Note: the PDK is modified. The flow below ran on IHP SG13G2 with a modified .lib file, in which the cells' delays, pin capacitances and power were randomly rescaled. The results are therefore not those of the original IHP SG13G2. The other PDK files (.lef, .gds, wire RC) are unchanged.

### src/rtl/booth_pp_accumulator_if.sv
// Partial-product stream in, signed product out, plus flush and debug group index.
// The slave modport is the accumulator's view; the master modport is the producer/consumer side.
interface booth_pp_accumulator_if #(
  parameter int N = 4
);
  localparam int G  = N / 2;
  localparam int GW = $clog2(G) + 1;

  logic              flush;
  logic              pp_valid;
  logic              pp_ready;
  logic [N+1:0]      pp;
  logic              out_valid;
  logic              out_ready;
  logic [2*N-1:0]    product;
  logic [GW-1:0]     group_idx;

  modport slave (
    input  flush, pp_valid, pp, out_ready,
    output pp_ready, out_valid, product, group_idx
  );

  modport master (
    output flush, pp_valid, pp, out_ready,
    input  pp_ready, out_valid, product, group_idx
  );
endinterface

### src/rtl/booth_pp_accumulator.sv
// Reduces a radix-4 Booth partial-product stream (LSB group first) to a signed 2N-bit product.
// Latency: out_valid rises on the edge accepting the last group; one product per G+1 cycles at best.
// Backpressure: pp_ready is low while a finished product waits on out_ready.
module booth_pp_accumulator #(
  parameter int N = 4
) (
  input  logic                  clk,
  input  logic                  rst_n,
  booth_pp_accumulator_if.slave bus
);
  localparam int G  = N / 2;
  localparam int GW = $clog2(G) + 1;
  localparam int W  = 2 * N;

  typedef enum logic [1:0] {IDLE, ACC, DONE} state_t;

  state_t         state;
  logic [W-1:0]   acc;
  logic [GW-1:0]  gidx;
  logic [W-1:0]   pp_ext;
  logic [W-1:0]   acc_sum;
  logic           xfer;

  assign xfer    = bus.pp_valid && bus.pp_ready;
  assign pp_ext  = {{(W-N-2){bus.pp[N+1]}}, bus.pp};
  // Group i carries weight 4^i, i.e. a left shift by 2*i.
  assign acc_sum = acc + (pp_ext << {gidx, 1'b0});

  assign bus.group_idx = gidx;

  always_ff @(posedge clk or negedge rst_n) begin
    if (!rst_n) begin
      state         <= IDLE;
      acc           <= '0;
      gidx          <= '0;
      bus.product   <= '0;
      bus.out_valid <= 1'b0;
      bus.pp_ready  <= 1'b0;
    end else if (bus.flush) begin
      state         <= IDLE;
      acc           <= '0;
      gidx          <= '0;
      bus.out_valid <= 1'b0;
      bus.pp_ready  <= 1'b1;
    end else begin
      case (state)
        IDLE: begin
          bus.pp_ready <= 1'b1;
          if (xfer) begin
            acc   <= pp_ext;
            gidx  <= GW'(1);
            state <= ACC;
          end
        end
        ACC: begin
          bus.pp_ready <= 1'b1;
          if (xfer) begin
            acc  <= acc_sum;
            gidx <= gidx + GW'(1);
            if (gidx == GW'(G - 1)) begin
              bus.product   <= acc_sum;
              bus.out_valid <= 1'b1;
              bus.pp_ready  <= 1'b0;
              state         <= DONE;
            end
          end
        end
        DONE: begin
          if (bus.out_valid && bus.out_ready) begin
            bus.out_valid <= 1'b0;
            bus.pp_ready  <= 1'b1;
            acc           <= '0;
            gidx          <= '0;
            state         <= IDLE;
          end
        end
        default: begin
          state        <= IDLE;
          acc          <= '0;
          gidx         <= '0;
          bus.pp_ready <= 1'b1;
        end
      endcase
    end
  end
endmodule

### src/flat_wrapper.sv
// flat-port wrapper written by rule: the top's interface ports become plain ports
module booth_pp_accumulator_flat 
#(
  parameter int N = 4
)
  (clk, rst_n, bus_flush, bus_pp_valid, bus_pp, bus_out_ready, bus_pp_ready, bus_out_valid, bus_product, bus_group_idx);
  booth_pp_accumulator_if #(.N(N)) bus_i ();
  input  logic clk;
  input  logic rst_n;
  input wire logic [$bits(bus_i.flush)-1:0] bus_flush;
  input wire logic [$bits(bus_i.pp_valid)-1:0] bus_pp_valid;
  input wire logic [$bits(bus_i.pp)-1:0] bus_pp;
  input wire logic [$bits(bus_i.out_ready)-1:0] bus_out_ready;
  output wire logic [$bits(bus_i.pp_ready)-1:0] bus_pp_ready;
  output wire logic [$bits(bus_i.out_valid)-1:0] bus_out_valid;
  output wire logic [$bits(bus_i.product)-1:0] bus_product;
  output wire logic [$bits(bus_i.group_idx)-1:0] bus_group_idx;
  assign bus_i.flush = bus_flush;
  assign bus_i.pp_valid = bus_pp_valid;
  assign bus_i.pp = bus_pp;
  assign bus_i.out_ready = bus_out_ready;
  assign bus_pp_ready = bus_i.pp_ready;
  assign bus_out_valid = bus_i.out_valid;
  assign bus_product = bus_i.product;
  assign bus_group_idx = bus_i.group_idx;
  booth_pp_accumulator #(.N(N)) u_core (.clk(clk), .rst_n(rst_n), .bus(bus_i));
endmodule
### config.mk
export PLATFORM = ihp-sg13g2
export DESIGN_NAME = booth_pp_accumulator_flat
export DESIGN_NICKNAME = d
export VERILOG_FILES = /design/src/rtl/booth_pp_accumulator_if.sv /design/src/rtl/booth_pp_accumulator.sv /design/src/flat_wrapper.sv
export SDC_FILE = /design/constraint.sdc
export NUM_CORES = 1
export LEC_CHECK = 0
export ABC_CLOCK_PERIOD_IN_PS = 1300
export BUFFER_PORTS_ARGS = -buffer_cell sg13g2_buf_2
export CORE_MARGIN = 24
export CORE_UTILIZATION = 40
export CTS_CLUSTER_DIAMETER = 30
export DETAILED_ROUTE_END_ITERATION = 8
export GPL_TIMING_DRIVEN = 0
export HOLD_SLACK_MARGIN = 0.12
export LIB_FILES = /design/modified/sg13g2_stdcell_typ_1p20V_25C.lib
export PLACE_DENSITY_LB_ADDON = 0.12
export RECOVER_POWER = 100
export SETUP_SLACK_MARGIN = 0.4
export SYNTH_ARGS = -nofsm -noshare
export SYNTH_HDL_FRONTEND = slang
export SYNTH_SLANG_ARGS = --single-unit
### constraint.sdc
create_clock -name clk -period 1.3 [get_ports clk]
set_input_delay 0.26 -clock clk [delete_from_list [all_inputs] [get_ports clk]]
set_output_delay 0.26 -clock clk [all_outputs]
set_load 0.01 [all_outputs]
### ihp-sg13g2_excerpts/config.mk
# From ihp-sg13g2/config.mk (excerpt)
# A value set with ?= is a default, which the design's own settings replace.
export DONT_USE_CELLS += \
sg13g2_lgcp_1 \
sg13g2_sighold \
sg13g2_slgcp_1 \
sg13g2_dfrbp_2
export CORE_MARGIN ?= 17.5
export PLACE_DENSITY ?= 0.65
export MIN_ROUTING_LAYER    ?= Metal2
export MAX_ROUTING_LAYER    ?= Metal5
### ihp-sg13g2_excerpts/tech.lef
# From ihp-sg13g2/lef/sg13g2_tech.lef (excerpt)
LAYER Metal2
  TYPE ROUTING ;
  DIRECTION VERTICAL ;
  PITCH 0.48 ;
  WIDTH 0.20 ;
END Metal2
LAYER Metal3
  TYPE ROUTING ;
  DIRECTION HORIZONTAL ;
  PITCH 0.42 ;
  WIDTH 0.20 ;
END Metal3
LAYER Metal4
  TYPE ROUTING ;
  DIRECTION VERTICAL ;
  PITCH 0.48 ;
  WIDTH 0.20 ;
END Metal4
LAYER Metal5
  TYPE ROUTING ;
  DIRECTION HORIZONTAL ;
  PITCH 0.42 ;
  WIDTH 0.20 ;
END Metal5
# From ihp-sg13g2/lef/sg13g2_stdcell.lef (excerpt)
SITE CoreSite
  CLASS CORE ;
  SIZE 0.48 BY 3.78 ;
END CoreSite
### ihp-sg13g2_excerpts/setRC.tcl
# From ihp-sg13g2/setRC.tcl (excerpt)
# Resistance in kohm and capacitance in pF, per um of wire. Final timing uses extracted values instead.
set_layer_rc -layer Metal2 -resistance 2.53519E-03 -capacitance 1.69121E-04
set_layer_rc -layer Metal3 -resistance 1.54329E-03 -capacitance 1.82832E-04
set_layer_rc -layer Metal4 -resistance 6.31424E-04 -capacitance 1.66454E-04
set_layer_rc -layer Metal5 -resistance 6.84051E-04 -capacitance 8.57431E-05
set_wire_rc -signal -resistance 2.07259E-03 -capacitance 1.73072E-04
set_wire_rc -clock -resistance 2.48603E-03 -capacitance 1.44812E-04
### ihp-sg13g2_excerpts/modified/cells.lib
/* modified .lib: these are not the original PDK's values */
/* Excerpt of the modified library that the flow read. Cells: for some kinds of gate, the type with
   the most instances after synthesis of run 1. Some cells of the worst setup path after synthesis
   of run 1 are included. Delay tables are given for some arcs of that path, cut to the rows and
   columns near its slews and loads. Where several tables fit an arc's edges, the slowest sets its
   delay; tables that set no delay on this path are left out. The other tables are samples, cut to
   their first index points. Everything else is left out. */
/* /design/modified/sg13g2_stdcell_typ_1p20V_25C.lib (modified) */
library (sg13g2_stdcell_typ_1p20V_25C) {
  delay_model : table_lookup;
  capacitive_load_unit (1,pf);
  leakage_power_unit : "1pW";
  time_unit : "1ns";
  voltage_unit : "1V";
  nom_voltage : 1.2;
  power_lut_template (POWER_7x7ds1) {
    variable_1 : input_transition_time;
    variable_2 : total_output_net_capacitance;
  }
  lu_table_template (TIMING_DELAY_7x7ds1) {
    variable_1 : input_net_transition;
    variable_2 : total_output_net_capacitance;
  }
  power_lut_template (passive_POWER_7x1ds1) {
    variable_1 : input_transition_time;
  }
  cell (sg13g2_a21oi_1) {
    area : 9.072;
    cell_leakage_power : 107.608;
    pin (Y) {
      direction : "output";
      function : "!((A1*A2)+B1)";
      timing () {
        related_pin : "A1";
        timing_sense : negative_unate;
        timing_type : combinational;
        cell_rise (TIMING_DELAY_7x7ds1) {
          index_1 ("0.0186, 0.0966");
          index_2 ("0.001, 0.0234, 0.039");
          values ( \
            "0.0356518, 0.135814, 0.204239", \
            "0.0552123, 0.160483, 0.22923" \
          );
        }
      }
    }
    pin (A1) {
      direction : "input";
      capacitance : 0.00319476;
    }
    pin (A2) {
      direction : "input";
      capacitance : 0.00323246;
    }
    pin (B1) {
      direction : "input";
      capacitance : 0.00305099;
    }
  }
  cell (sg13g2_and3_1) {
    area : 12.7008;
    cell_leakage_power : 107.063;
    pin (X) {
      direction : "output";
      function : "(A*B*C)";
      timing () {
        related_pin : "A";
        timing_sense : positive_unate;
        timing_type : combinational;
        cell_rise (TIMING_DELAY_7x7ds1) {
          index_1 ("0.0186, 0.0966");
          index_2 ("0.001, 0.0234");
          values ( \
            "0.0719203, 0.132406", \
            "0.09736, 0.158254" \
          );
        }
      }
    }
    pin (A) {
      direction : "input";
      capacitance : 0.00202858;
    }
    pin (B) {
      direction : "input";
      capacitance : 0.00201153;
    }
    pin (C) {
      direction : "input";
      capacitance : 0.00201798;
    }
  }
  cell (sg13g2_buf_4) {
    area : 14.5152;
    cell_leakage_power : 219.28;
    pin (X) {
      direction : "output";
      function : "A";
    }
    pin (A) {
      direction : "input";
      capacitance : 0.00296172;
    }
  }
  cell (sg13g2_buf_8) {
    area : 23.5872;
    pin (X) {
      direction : "output";
      function : "A";
      timing () {
        related_pin : "A";
        timing_sense : positive_unate;
        timing_type : combinational;
        cell_fall (TIMING_DELAY_7x7ds1) {
          index_1 ("0.0186, 0.0966");
          index_2 ("0.001, 0.1872");
          values ( \
            "0.0485414, 0.0990097", \
            "0.0771525, 0.128552" \
          );
        }
      }
    }
    pin (A) {
      direction : "input";
      capacitance : 0.00685262;
    }
  }
  cell (sg13g2_dfrbpq_1) {
    area : 48.9888;
    cell_leakage_power : 270.573;
    pin (Q) {
      direction : "output";
      function : "IQ";
      timing () {
        related_pin : "CLK";
        timing_sense : non_unate;
        timing_type : rising_edge;
        cell_rise (TIMING_DELAY_7x7ds1) {
          index_1 ("0.0186, 0.0966");
          index_2 ("0.001, 0.0234, 0.039");
          values ( \
            "0.142244, 0.201616, 0.241034", \
            "0.176434, 0.236329, 0.275852" \
          );
        }
      }
    }
    pin (CLK) {
      direction : "input";
      capacitance : 0.00282507;
      internal_power () {
        rise_power (passive_POWER_7x1ds1) {
          index_1 ("0.0186, 0.0966, 0.174");
          values ( \
            "0.0130352, 0.0125794, 0.0126105" \
          );
        }
      }
    }
    pin (D) {
      direction : "input";
      capacitance : 0.00144801;
    }
    pin (RESET_B) {
      direction : "input";
      capacitance : 0.00518839;
    }
    ff (IQ,IQN) {
      clear : "RESET_B'";
      clocked_on : "CLK";
      next_state : "D";
    }
  }
  cell (sg13g2_inv_1) {
    area : 5.4432;
    cell_leakage_power : 52.9227;
    pin (Y) {
      direction : "output";
      function : "!(A)";
      timing () {
        related_pin : "A";
        timing_sense : negative_unate;
        timing_type : combinational;
        cell_rise (TIMING_DELAY_7x7ds1) {
          index_1 ("0.0186, 0.0966");
          index_2 ("0.001, 0.0234, 0.039");
          values ( \
            "0.0117219, 0.0483912, 0.0730381", \
            "0.022705, 0.072606, 0.0982349" \
          );
        }
      }
    }
    pin (A) {
      direction : "input";
      capacitance : 0.0028101;
    }
  }
  cell (sg13g2_mux2_2) {
    area : 19.9584;
    cell_leakage_power : 219.597;
    pin (X) {
      direction : "output";
      function : "(!S*A0)+(S*A1)";
      timing () {
        related_pin : "A0";
        timing_sense : positive_unate;
        timing_type : combinational;
        cell_fall (TIMING_DELAY_7x7ds1) {
          index_1 ("0.0186, 0.0966");
          index_2 ("0.001, 0.0468");
          values ( \
            "0.0973955, 0.170662", \
            "0.124992, 0.198449" \
          );
        }
      }
    }
    pin (A0) {
      direction : "input";
      capacitance : 0.00299385;
    }
    pin (A1) {
      direction : "input";
      capacitance : 0.00310529;
    }
    pin (S) {
      direction : "input";
      capacitance : 0.00544555;
    }
  }
  cell (sg13g2_nand2_1) {
    area : 7.2576;
    cell_leakage_power : 88.5577;
    pin (Y) {
      direction : "output";
      function : "!(A*B)";
      internal_power () {
        related_pin : "B";
        rise_power (POWER_7x7ds1) {
          index_1 ("0.0186, 0.0966");
          index_2 ("0.001, 0.0234");
          values ( \
            "0.00140025, 0.00150616", \
            "0.00129074, 0.00140844" \
          );
        }
      }
    }
    pin (A) {
      direction : "input";
      capacitance : 0.0026262;
    }
    pin (B) {
      direction : "input";
      capacitance : 0.00271009;
    }
  }
  cell (sg13g2_nand3_1) {
    area : 9.072;
    pin (Y) {
      direction : "output";
      function : "!(A*B*C)";
      timing () {
        related_pin : "C";
        timing_sense : negative_unate;
        timing_type : combinational;
        cell_rise (TIMING_DELAY_7x7ds1) {
          index_1 ("0.0186, 0.0966");
          index_2 ("0.001, 0.0234");
          values ( \
            "0.0323282, 0.0987709", \
            "0.0636062, 0.14378" \
          );
        }
      }
    }
    pin (A) {
      direction : "input";
      capacitance : 0.00262059;
    }
    pin (B) {
      direction : "input";
      capacitance : 0.00273864;
    }
    pin (C) {
      direction : "input";
      capacitance : 0.00271104;
    }
  }
  cell (sg13g2_nor2_1) {
    area : 7.2576;
    cell_leakage_power : 42.291;
    pin (Y) {
      direction : "output";
      function : "!(A+B)";
      timing () {
        related_pin : "A";
        timing_sense : negative_unate;
        timing_type : combinational;
        cell_rise (TIMING_DELAY_7x7ds1) {
          index_1 ("0.0186, 0.0966");
          index_2 ("0.001, 0.0234");
          values ( \
            "0.0281051, 0.115854", \
            "0.0439591, 0.136707" \
          );
        }
      }
    }
    pin (A) {
      direction : "input";
      capacitance : 0.00234132;
    }
    pin (B) {
      direction : "input";
      capacitance : 0.00224768;
    }
  }
  cell (sg13g2_o21ai_1) {
    area : 9.072;
    cell_leakage_power : 77.2504;
    pin (Y) {
      direction : "output";
      function : "!((A1+A2)*B1)";
      timing () {
        related_pin : "A1";
        timing_sense : negative_unate;
        timing_type : combinational;
        cell_rise (TIMING_DELAY_7x7ds1) {
          index_1 ("0.0186, 0.0966");
          index_2 ("0.001, 0.0234, 0.039");
          values ( \
            "0.0387681, 0.129704, 0.191971", \
            "0.055302, 0.148499, 0.21093" \
          );
        }
      }
      internal_power () {
        related_pin : "B1";
        rise_power (POWER_7x7ds1) {
          index_1 ("0.0186, 0.0966, 0.174");
          index_2 ("0.001, 0.0234, 0.039");
          values ( \
            "0.00170888, 0.00222709, 0.0022194", \
            "0.00155412, 0.00198893, 0.00202825", \
            "0.00170374, 0.00184296, 0.00198055" \
          );
        }
      }
    }
    pin (A1) {
      direction : "input";
      capacitance : 0.00262981;
    }
    pin (A2) {
      direction : "input";
      capacitance : 0.00260567;
    }
    pin (B1) {
      direction : "input";
      capacitance : 0.00250351;
    }
  }
  cell (sg13g2_or2_1) {
    area : 9.072;
    cell_leakage_power : 96.5118;
    pin (X) {
      direction : "output";
      function : "(A+B)";
    }
    pin (A) {
      direction : "input";
      capacitance : 0.00204906;
    }
    pin (B) {
      direction : "input";
      capacitance : 0.00190661;
    }
  }
  cell (sg13g2_or4_1) {
    area : 14.5152;
    pin (X) {
      direction : "output";
      function : "(A+B+C+D)";
      timing () {
        related_pin : "C";
        timing_sense : positive_unate;
        timing_type : combinational;
        cell_fall (TIMING_DELAY_7x7ds1) {
          index_1 ("0.0186, 0.0966");
          index_2 ("0.001, 0.0234");
          values ( \
            "0.154601, 0.235176", \
            "0.178434, 0.259603" \
          );
        }
      }
    }
    pin (A) {
      direction : "input";
      capacitance : 0.00214792;
    }
    pin (B) {
      direction : "input";
      capacitance : 0.00207263;
    }
    pin (C) {
      direction : "input";
      capacitance : 0.00204544;
    }
    pin (D) {
      direction : "input";
      capacitance : 0.0019773;
    }
  }
  cell (sg13g2_xnor2_1) {
    area : 14.5152;
    cell_leakage_power : 103.227;
    pin (Y) {
      direction : "output";
      function : "!(A^B)";
      timing () {
        related_pin : "B";
        timing_sense : positive_unate;
        timing_type : combinational;
        when : "A";
        cell_fall (TIMING_DELAY_7x7ds1) {
          index_1 ("0.0186, 0.0966, 0.174");
          index_2 ("0.001, 0.0234");
          values ( \
            "0.0395669, 0.0897545", \
            "0.0571769, 0.108692", \
            "0.0686114, 0.120762" \
          );
        }
      }
    }
    pin (A) {
      direction : "input";
      capacitance : 0.00455365;
    }
    pin (B) {
      direction : "input";
      capacitance : 0.00412153;
    }
  }
}
# results with the modified .lib
Cells and area after synthesis of run 1, for the excerpt's cell types
{"cell": "o21ai_1", "n": 30, "area_um2": 272.2}
{"cell": "dfrbpq_1", "n": 22, "area_um2": 1077.8}
{"cell": "nand2_1", "n": 21, "area_um2": 152.4}
{"cell": "nor2_1", "n": 19, "area_um2": 137.9}
{"cell": "a21oi_1", "n": 14, "area_um2": 127.0}
{"cell": "nand3_1", "n": 11, "area_um2": 99.8}
{"cell": "inv_1", "n": 10, "area_um2": 54.4}
{"cell": "xnor2_1", "n": 5, "area_um2": 72.6}
{"cell": "mux2_2", "n": 4, "area_um2": 79.8}
{"cell": "or2_1", "n": 4, "area_um2": 36.3}
{"cell": "buf_4", "n": 3, "area_um2": 43.5}
{"cell": "buf_8", "n": 2, "area_um2": 47.2}
{"cell": "and3_1", "n": 2, "area_um2": 25.4}
{"cell": "or4_1", "n": 1, "area_um2": 14.5}
{"cell": "types not in the excerpt (19)", "n": 61, "area_um2": 689.4}
{"cell": "total", "n": 209, "area_um2": 2930.1}

Cell delays on the worst setup path before layout of run 1
OpenSTA, ideal clock, no wires.
{"block": "synth_launch", "kind": "input port to flip-flop", "port_arrival_ns": 0.2600}
{"cell": "buf_8", "arc": "A -> X", "edges": "fall -> fall", "input_slew_ns": 0.0000, "load_pF": 0.0221, "cell_delay_ns": 0.0474}
{"cell": "mux2_2", "arc": "A1 -> X", "edges": "fall -> fall", "input_slew_ns": 0.0179, "load_pF": 0.0141, "cell_delay_ns": 0.1180}
{"cell": "mux2_2", "arc": "A0 -> X", "edges": "fall -> fall", "input_slew_ns": 0.0441, "load_pF": 0.0067, "cell_delay_ns": 0.1155}
{"cell": "xnor2_1", "arc": "B -> Y", "edges": "fall -> fall", "input_slew_ns": 0.0351, "load_pF": 0.0114, "cell_delay_ns": 0.0668}
{"cell": "or4_1", "arc": "C -> X", "edges": "fall -> fall", "input_slew_ns": 0.0483, "load_pF": 0.0072, "cell_delay_ns": 0.1862}
{"cell": "nand3_1", "arc": "C -> Y", "edges": "fall -> rise", "input_slew_ns": 0.0528, "load_pF": 0.0057, "cell_delay_ns": 0.0612}
{"cell": "nand4_1", "arc": "C -> Y", "edges": "rise -> fall", "input_slew_ns": 0.0505, "load_pF": 0.0026, "cell_delay_ns": 0.1056}
{"cell": "nand3_1", "arc": "C -> Y", "edges": "fall -> rise", "input_slew_ns": 0.0719, "load_pF": 0.0014, "cell_delay_ns": 0.0552}
{"block": "synth_path_end", "t_arrival_ns": 1.0157, "t_required_ns": 1.1895, "path_slack_ns": 0.1738}

# results with the modified .lib
==> qor.txt, run 1 <==
Wire length reported by the detailed router: 6.64 mm
Final Max Slew Viols: 0
Post-route DRC violation count: 0
Weighted congestion reported at the end of routability-driven placement: 0.481
Number of buffers added on ports: 21
Global-route usage over all layers: 5.05%
Number of max-capacitance violations reported: 0
Nature of the critical path startpoint: flip-flop
Wirelength per Cell: 24.0 µm
Fraction of synthesized area in multiplexers: 5.20%
Placed Area: 3210 µm²
Worst Hold Slack: 0.229 ns
Insertion delay of the later-clocked pin in the worst-skew pair: 0.14 ns
Part of the Yosys area used for sequential elements: 36.8%
Die Width: 134 µm
Crit path kind: flip-flop to flip-flop
Initial Util: 43.2%
Worst-margin pin slew: 0.283 ns
Mean area per synthesized cell: 14.0 µm²
Crit Path Max Fanout: 4
Largest voltage drop on the vdd net: 5.90 mV
Largest net degree at the start of global routing: 9
Count of final setup violators: 0
Overall die area: 17800 µm²
Run status: finished clean
Global-route wire length before repair: 10.2 mm
Most area-hungry cell type in the Yosys netlist: sg13g2_dfrbpq_1
Worst endpoint data arrival time: 1.15 ns
Via total after detailed routing: 1708
Number of tapcells: 0
Number of diodes: 0
Count of pins on the block boundary: 23
Final count of hold timing violations: 0
Highest signal layer in the routed design: Metal4
Number of antenna violations at the first check in global routing: 0
WP data required: 1.33 ns
Share of the synthesized area in compound gates (AO/OA/AOI/OAI): 17.8%
Wire length the detailed router placed on Metal2: 3.34 mm
Number of nets in the synthesized netlist: 220
Fraction of final layout cells sized beyond drive strength 1: 16.2%
Length of the first detailed-routing pass in iterations: 4
Upper clock frequency limit: 898 MHz
Post-Syn Instances: 209
Primary flip-flop cell chosen by synthesis mapping: sg13g2_dfrbpq_1
Number of global-route vias before repair: 1711
CTS root buffer: sg13g2_buf_4
Placed wire-length estimate: 4.72 mm
List of most frequent post-synthesis cells: 30 x sg13g2_o21ai_1, 22 x sg13g2_dfrbpq_1, 21 x sg13g2_nand2_1, 19 x sg13g2_nor2_1, 14 x sg13g2_a21oi_1
Filler cell count: 420
Relative slew margins: 88.7%
Most common cell in the netlist: sg13g2_o21ai_1
Ratio of final minimum period to clock period: 85.7%
Largest delay share family, worst path: simple AND/OR/NAND/NOR gates
First DRT Iteration DRCs: 122
Area of the core: 6780 µm²
Critical path, cell by cell: mux2_2, buf_1, a22oi_1, a221oi_1, buf_2, nand2b_1, o21ai_1, nand4_1, nand3_1
Syn Std Cell Area: 2930 µm²
Peak per-stage delay on the critical path: 0.18 ns
H-tree depth: 2
RSZ-0062 raised after global routing: yes
Leakage power: 163 nW
Simple-gate portion of the synthesized area: 30.3%
Fraction of synthesized cell area in xor and xnor cells: 4.46%
Final period demand of the worst path: 1.11 ns
Number of placement rows: 21
Class of the tightest hold or removal check: flip-flop to flip-flop
Cell variety after synth: 33
Detail Route Metal3 WL: 3.16 mm
Power per cell area: 643 nW/µm²
Number of nets with antenna violations after detailed routing: 0
Cell types with the largest area share after synthesis: sg13g2_dfrbpq_1 37%, sg13g2_o21ai_1 9.3%, sg13g2_nand2_1 5.2%, sg13g2_nor2_1 4.7%, sg13g2_a21oi_1 4.3%
Vias per cell: 6.17
Endpoint class of the critical path: flip-flop
Number of max-fanout violations in the final report: 0
Metal4 WL: 131 µm
Post-route design area: 3610 µm²
Total Nets Final: 288
Main combinational cell family by area after synthesis: simple AND/OR/NAND/NOR gates
Clock Pin Slew Worst Setup and Hold Paths: 0.04 ns
Synthesis Warnings: 1
Syn-to-layout area delta: 23.1%
Share of the synthesized area in the top cell type: 36.8%
Cts-stage hold buffer count: 0
Number of CTS-inserted buffers: 5
Total congestion overflow after global routing: 0
Clock tree from TritonCTS: done
Crit path buf inv count: 2
Worst-case clock skew: 0.00365 ns
Cell type of the slowest stage on the worst timing path: sg13g2_dfrbpq_1
Number of buffers on the longest clock path: 2
Count of clock tree sinks: 22
Die outline height: 134 µm
Number of synthesized register bits: 22
-- registers in the layout, indices dropped and copies added, names as in the netlist --
| name | cells |
|---|---|
| u_core.state | 2 |
| u_core.bus.out_valid | 1 |
| u_core.bus.product | 8 |
| u_core.bus.pp_ready | 1 |
| u_core.bus.group_idx | 2 |
| u_core.acc | 8 |
-- worst paths after layout --
kind                                         start                       to  slack, ns  cells past startpoint
max in group asynchronous                    rst_n  u_core.bus.group_idx[1]       0.68                      3
hold reg to reg              u_core.bus.product[4]    u_core.bus.product[4]       0.23                      2
setup / recovery           u_core.bus.group_idx[1]            u_core.acc[7]       0.19                      9
min in group asynchronous                    rst_n    u_core.bus.product[5]       0.38                      2
hold / removal               u_core.bus.product[4]    u_core.bus.product[4]       0.23                      2
setup reg to reg           u_core.bus.group_idx[1]            u_core.acc[7]       0.19                      9
-- stage by stage --
| step | cells | worst slack (ns) | util (%) | power [W] | setup TNS (ns) |
|---|---|---|---|---|---|
| CTS | 267 | 0.236 | 52.4 | 0.00233 | 0 |
| global placement | 230 | 0.00822 | 46.4 | 0.00194 | 0 |
| floorplan | 209 | 0.237 | - | 0.00175 | 0 |
| finish | 277 | 0.186 | 53.2 | 0.00232 | 0 |
| global route | 277 | 0.109 | 53.2 | 0.00245 | 0 |
| detailed placement | 239 | -0.0262 | 47.4 | 0.00195 | -0.0330 |
-- report_power, final --
part           total (W)  internal [W]  switching [W]
Sequential       0.00141       0.00135      0.0000596
Combinational   0.000579      0.000247       0.000332
Clock           0.000333      0.000172       0.000161
-- layout by cell type (no fill, tap or decap), types with 11 or more instances in the layout --
cell type | Yosys | routed
sg13g2_dfrbpq_1 | 22 | 20
sg13g2_nor2_1 | 19 | 19
sg13g2_nand3_1 | 11 | 11
sg13g2_buf_2 | 0 | 12
sg13g2_o21ai_1 | 30 | 30
sg13g2_nand2_1 | 21 | 19
sg13g2_buf_1 | 1 | 47
-- worst min-delay path: stages, from the launching register on --
cell	delay, ns
sg13g2_dfrbpq_1	0.16
sg13g2_inv_1	0.02
sg13g2_o21ai_1	0.03
-- kinds of logic after synthesis --
| family | count (synthesis) |
|---|---|
| AND/OR/NAND/NOR | 99 |
| AO/OA/AOI/OAI | 54 |
| flip-flops | 22 |
| buffers and inverters | 17 |
| XOR/XNOR | 9 |
| multiplexers | 8 |
-- cell type report --
type / instances / area [µm²] / share of cell area (%)
Timing Repair Buffer: 61 / 521 / 14.4
Clock buffer: 7 / 102 / 2.82
Multi-Input combinational cell: 170 / 1730 / 47.9
Buffer: 6 / 112 / 3.12
Sequential cell: 22 / 1080 / 30.0
Inverter: 11 / 61.7 / 1.71
-- what timing repair did --
item                       4_1_cts  5_1_grt
setup endpoints to repair       17       15
resized for setup               20       10
pin swaps                        9       14
setup buffers                   21       10
hold endpoints to repair         0        0
-- per-layer routing --
layer   vias to the layer above  global-route usage [%]
Metal4                        0                       0
Metal3                       32                    8.96
Metal2                      788                    11.5
Metal1                      888                       -
Metal5                        -                       0
(Power assumes the default switching activity.)
==> inputs of run 2 (changes only) <==
ABC_CLOCK_PERIOD_IN_PS = 1050   (was 1300)
clock period = 1.05 ns   (was 1.3 ns; I/O delays follow)
# results with the modified .lib
==> run 2 against run 1 <==
Net effect: the run now ends with negative setup slack unresolved; largest cell class unchanged; combinational power is 35% higher; critical endpoint is now u_core.bus.product[7]; wire length is 3.5% higher; final cell count is 5.4% higher; worst hold slack lost 0.0070 ns; die area unchanged; sequential power up 24%.
==> qor.txt, run 2 (synthesized netlist as in run 1, its figures left out) <==
Total Nets Final: 302
Global-route usage over all layers: 5.39%
Critical path, cell by cell: buf_8, mux2_2, a22oi_1, a221oi_1, buf_2, nand2b_1, o21ai_1, nand4_1, nand3_1
Clock Pin Slew Worst Setup and Hold Paths: 0.03 ns
Die outline height: 134 µm
Count of clock tree sinks: 22
H-tree depth: 2
Count of pins on the block boundary: 23
Wire length the detailed router placed on Metal2: 3.58 mm
Fraction of final layout cells sized beyond drive strength 1: 29.5%
Violated checks: negative setup slack
Number of cell instances on the worst register-to-register path: 9
Number of max-capacitance violations reported: 0
Crit Path Max Fanout: 5
Largest delay share family, worst path: simple AND/OR/NAND/NOR gates
Syn-to-layout area delta: 34.9%
Post-route DRC violation count: 0
Total congestion overflow after global routing: 0
Peak per-stage delay on the critical path: 0.18 ns
Upper clock frequency limit: 883 MHz
Number of placement rows: 21
Worst endpoint data arrival time: 1.16 ns
Insertion delay of the later-clocked pin in the worst-skew pair: 0.14 ns
Die Width: 134 µm
Commonest cells after routing, fill and taps aside: 42 x sg13g2_buf_1, 30 x sg13g2_o21ai_1, 26 x sg13g2_buf_2, 18 x sg13g2_nand2_1, 16 x sg13g2_nor2_1
Global-route wire length before repair: 10.9 mm
Number of nets with antenna violations after detailed routing: 0
Wirelength per Cell: 23.5 µm
Number of global-route vias before repair: 1792
Number of antenna violations at the first check in global routing: 0
Post-placement setup slack: -0.210 ns
Wire length reported by the detailed router: 6.87 mm
Setup WS post-layout: -0.0819 ns
Relative slew margins: 92.4%
CTS root buffer: sg13g2_buf_4
Metal4 WL: 172 µm
Nature of the critical path startpoint: flip-flop
Number of tapcells: 0
Area of the core: 6780 µm²
Weighted congestion reported at the end of routability-driven placement: 0.477
Cell type of the slowest stage on the worst timing path: sg13g2_dfrbpq_2
Endpoint class of the critical path: flip-flop
Run status: finished, violations left
Crit path buf inv count: 2
Overall die area: 17800 µm²
Number of diodes: 0
Final period demand of the worst path: 1.13 ns
Via total after detailed routing: 1751
Final Max Slew Viols: 0
Worst-margin pin slew: 0.189 ns
Number of cells on the critical path: 9
Placed wire-length estimate: 4.72 mm
Length of the first detailed-routing pass in iterations: 4
WP data required: 1.08 ns
Number of max-fanout violations in the final report: 0
Class of the tightest hold or removal check: primary input to flip-flop
Crit path kind: flip-flop to flip-flop
First DRT Iteration DRCs: 106
Largest net degree at the start of global routing: 9
Worst-case clock skew: 0.00400 ns
Initial Util: 43.2%
Number of buffers on the longest clock path: 2
Placed Area: 3230 µm²
Min-Delay Path Depth: 3
Clock tree from TritonCTS: done
Post-route design area: 3950 µm²
Final count of hold timing violations: 0
RSZ-0062 raised after global routing: yes
Number of buffers added on ports: 21
Power per cell area: 747 nW/µm²
Largest registers in the final layout: u_core.acc x8, u_core.bus.product x8
Most frequent standard cell in the layout excluding fill and tap cells: sg13g2_buf_1
Number of CTS-inserted buffers: 5
Leakage power: 152 nW
Detail Route Metal3 WL: 3.12 mm
Vias per cell: 6.00
Ratio of final minimum period to clock period: 108%
Count of final setup violators: 5
Largest voltage drop on the vdd net: 6.11 mV
## run 2: cell types whose count changed in the layout (fill, tap and decap cells not counted), sizes merged
cell / before / now
buf: 74 / 89
## run 2: routing by layer
metal,global-route usage [%],share of wire [%],vias up
Metal2,12.7,52,796
Metal5,0,0,-
Metal3,9.14,45,32
Metal1,-,-,923
Metal4,0.104,2.5,0
## run 2: final timing paths
check                                   startpoint  slack, ns               endpoint
min                                      bus_flush       0.22   u_core.bus.out_valid
max in group asynchronous                    rst_n       0.43        u_core.state[0]
min in group asynchronous                    rst_n       0.38  u_core.bus.product[7]
max reg2reg                u_core.bus.group_idx[0]      -0.08  u_core.bus.product[7]
max                        u_core.bus.group_idx[0]      -0.08  u_core.bus.product[7]
min reg2reg                  u_core.bus.product[4]       0.23  u_core.bus.product[4]
## run 2: cell type report
type | count | area [µm²]
sequential | 22 | 1090
fill | 389 | 2830
clock buffer | 8 | 109
buffer | 6 | 131
timing repair buffer | 75 | 740
inverter | 11 | 63.5
multi-input combinational | 170 | 1820
## run 2: report_power, final
group | internal [W] | total (W) | switching [W]
Sequential | 0.00167 | 0.00175 | 0.0000769
Clock | 0.000222 | 0.000421 | 0.000199
Combinational | 0.000355 | 0.000782 | 0.000427
## run 2: metrics by stage
| step | hold WS [ns] | setup TNS, ns | std cells | util, % | total power [W] |
|---|---|---|---|---|---|
| final | 0.222 | -0.169 | 292 | 58.3 | 0.00295 |
| after global routing | 0.230 | -0.521 | 292 | 58.3 | 0.00312 |
| after CTS | 0.217 | -0.0227 | 280 | 55.9 | 0.00293 |
| after detailed placement | 0.228 | -1.55 | 238 | 47.6 | 0.00242 |
| after global placement | 0.223 | -0.781 | 230 | 46.8 | 0.00241 |
| after floorplan | 0.229 | 0 | 209 | - | 0.00218 |
## run 2: tightest hold or removal path, cell delays in order
cell            delay (ns)
sg13g2_buf_2          0.06
sg13g2_a21oi_1        0.03
sg13g2_nor2b_1        0.04
## run 2: repair_timing
action,4_1_cts,5_1_grt
setup buffers,34,12
cloned,0,0
endpoints found under the setup margin,22,39
hold buffers,0,0
resized for setup,37,21
pin swaps,25,23
==> inputs of run 3 (changes only) <==
BUFFER_PORTS_ARGS = not set   (was -buffer_cell sg13g2_buf_2)
CORE_UTILIZATION = 35   (was 40)
DONT_BUFFER_PORTS = 1   (was not set)
# results with the modified .lib
==> run 3 against run 2 <==
Net effect: the flow still finishes with violations (negative setup slack); total power up 0.13%; register-to-register slack worse by 0.02 ns; sequential share of layout area down 0.22 points; critical path depth unchanged; first-iteration DRC count down 25%; wire length up 7.8%; highest routed layer unchanged; critical endpoint unchanged.
==> qor.txt, run 3 (synthesized netlist as in run 1, its figures left out) <==
Run status: finished, violations left
Violated checks: negative setup slack
Multi-input logic area: 1830 µm²
Wirelength per Cell: 27.0 µm
Relative slew margins: 93.5%
Count of final setup violators: 6
Number of buffers on the longest clock path: 2
Overall die area: 19500 µm²
Initial Util: 37.0%
Global-route wire length before repair: 11.0 mm
Filler cell count: 465
Peak per-stage delay on the critical path: 0.21 ns
Number of CTS-inserted buffers: 5
Total Nets Final: 284
Crit path buf inv count: 2
Insertion delay of the later-clocked pin in the worst-skew pair: 0.14 ns
Syn-to-layout area delta: 35.5%
Largest delay share family, worst path: simple AND/OR/NAND/NOR gates
Worst Hold Slack: 0.154 ns
Final period demand of the worst path: 1.15 ns
Critical path, cell by cell: mux2_2, buf_1, a22oi_1, a221oi_1, buf_2, nand2b_1, o21ai_1, nand4_1, nand3_1
Worst endpoint data arrival time: 1.18 ns
Count of pins on the block boundary: 23
Largest registers in the final layout: u_core.acc x8, u_core.bus.product x8
Number of global-route vias before repair: 1688
Count of clock tree sinks: 22
Endpoint class of the critical path: flip-flop
Commonest cells after routing, fill and taps aside: 36 x sg13g2_buf_1, 30 x sg13g2_o21ai_1, 17 x sg13g2_dfrbpq_1, 16 x sg13g2_nor2_1, 15 x sg13g2_nand2_1
Weighted congestion reported at the end of routability-driven placement: 0.478
Length of the first detailed-routing pass in iterations: 4
Final Max Slew Viols: 0
Number of tapcells: 0
Cell type of the slowest stage on the worst timing path: sg13g2_dfrbpq_2
Clock Pin Slew Worst Setup and Hold Paths: 0.04 ns
Die outline height: 140 µm
Final count of hold timing violations: 0
Number of instances in the placed design: 214
Wire length reported by the detailed router: 7.41 mm
Number of max-fanout violations in the final report: 0
Die Width: 140 µm
Crit path kind: flip-flop to flip-flop
Number of max-capacitance violations reported: 0
Power per cell area: 744 nW/µm²
Largest net degree at the start of global routing: 23
Class of the tightest hold or removal check: primary input to asynchronous set/reset pin
Via total after detailed routing: 1739
Combined flip-flop and latch cell area: 1090 µm²
Crit Path Max Fanout: 6
Global-route usage over all layers: 4.99%
WP data required: 1.08 ns
Total congestion overflow after global routing: 0
Number of diodes: 0
H-tree depth: 2
Area of the core: 7930 µm²
Post-placement setup slack: -0.220 ns
Worst-case clock skew: 0.00370 ns
Final sum of negative setup slack: -0.396 ns
Non-Filler Instances: 274
Number of buffers added on ports: 0
Most frequent standard cell in the layout excluding fill and tap cells: sg13g2_buf_1
Share of the core filled with cells: 50.1%
Post-route DRC violation count: 0
Setup WS post-layout: -0.0982 ns
Cts-stage hold buffer count: 0
Vias per cell: 6.35
RSZ-0062 raised after global routing: yes
CTS root buffer: sg13g2_buf_4
Worst-margin pin slew: 0.163 ns
Number of antenna violations at the first check in global routing: 0
Upper clock frequency limit: 871 MHz
Nature of the critical path startpoint: flip-flop
Fraction of final layout cells sized beyond drive strength 1: 26.6%
Leakage power: 211 nW
Largest voltage drop on the vdd net: 7.40 mV
First DRT Iteration DRCs: 79
Ratio of final minimum period to clock period: 109%
Number of placement rows: 23
Number of nets with antenna violations after detailed routing: 0
Placed wire-length estimate: 5.06 mm
Clock tree from TritonCTS: done
run 3: cell type report:
cell class | instances | area share [%]
buffer | 6 | 3.47
inverter | 11 | 1.55
clock buffer | 8 | 2.74
multi-input combinational | 170 | 46.0
sequential | 22 | 27.4
timing repair buffer | 57 | 18.9
run 3: worst paths after layout:
check,start,end,slack (ns),cells after the start
min in group clk,bus_flush,u_core.bus.out_valid,0.16,2
worst max-delay path,u_core.bus.group_idx[1],u_core.bus.product[7],-0.1,9
worst min register to register,u_core.bus.product[4],u_core.bus.product[4],0.26,2
max in group asynchronous,rst_n,u_core.acc[3],0.87,0
worst max register to register,u_core.bus.group_idx[1],u_core.bus.product[7],-0.1,9
worst min-delay path,rst_n,u_core.bus.product[7],0.15,0
run 3: through the flow:
step | instance area [µm²] | power (W)
floorplan | 2980 | 0.00218
CTS | 3690 | 0.00289
finish | 3970 | 0.00295
global placement | 2980 | 0.00231
detailed placement | 3020 | 0.00233
global route | 3970 | 0.00310
run 3: power breakdown:
part           internal (W)  switching (W)
Clock              0.000222       0.000207
Sequential          0.00167       0.000143
Combinational      0.000344       0.000365
run 3: per-layer routing:
layer / share of wire (%) / GRT usage, % / wire [µm]
Metal5: 0 / 0 / 0
Metal2: 54 / 12.3 / 3970
Metal4: 2.7 / 0 / 203
Metal3: 44 / 8.16 / 3240
run 3: timing repair:
item	4_1_cts	5_1_grt
pin swaps	21	22
cloned	0	0
setup buffers	35	17
resized for setup	43	22
endpoints found under the setup margin	22	22
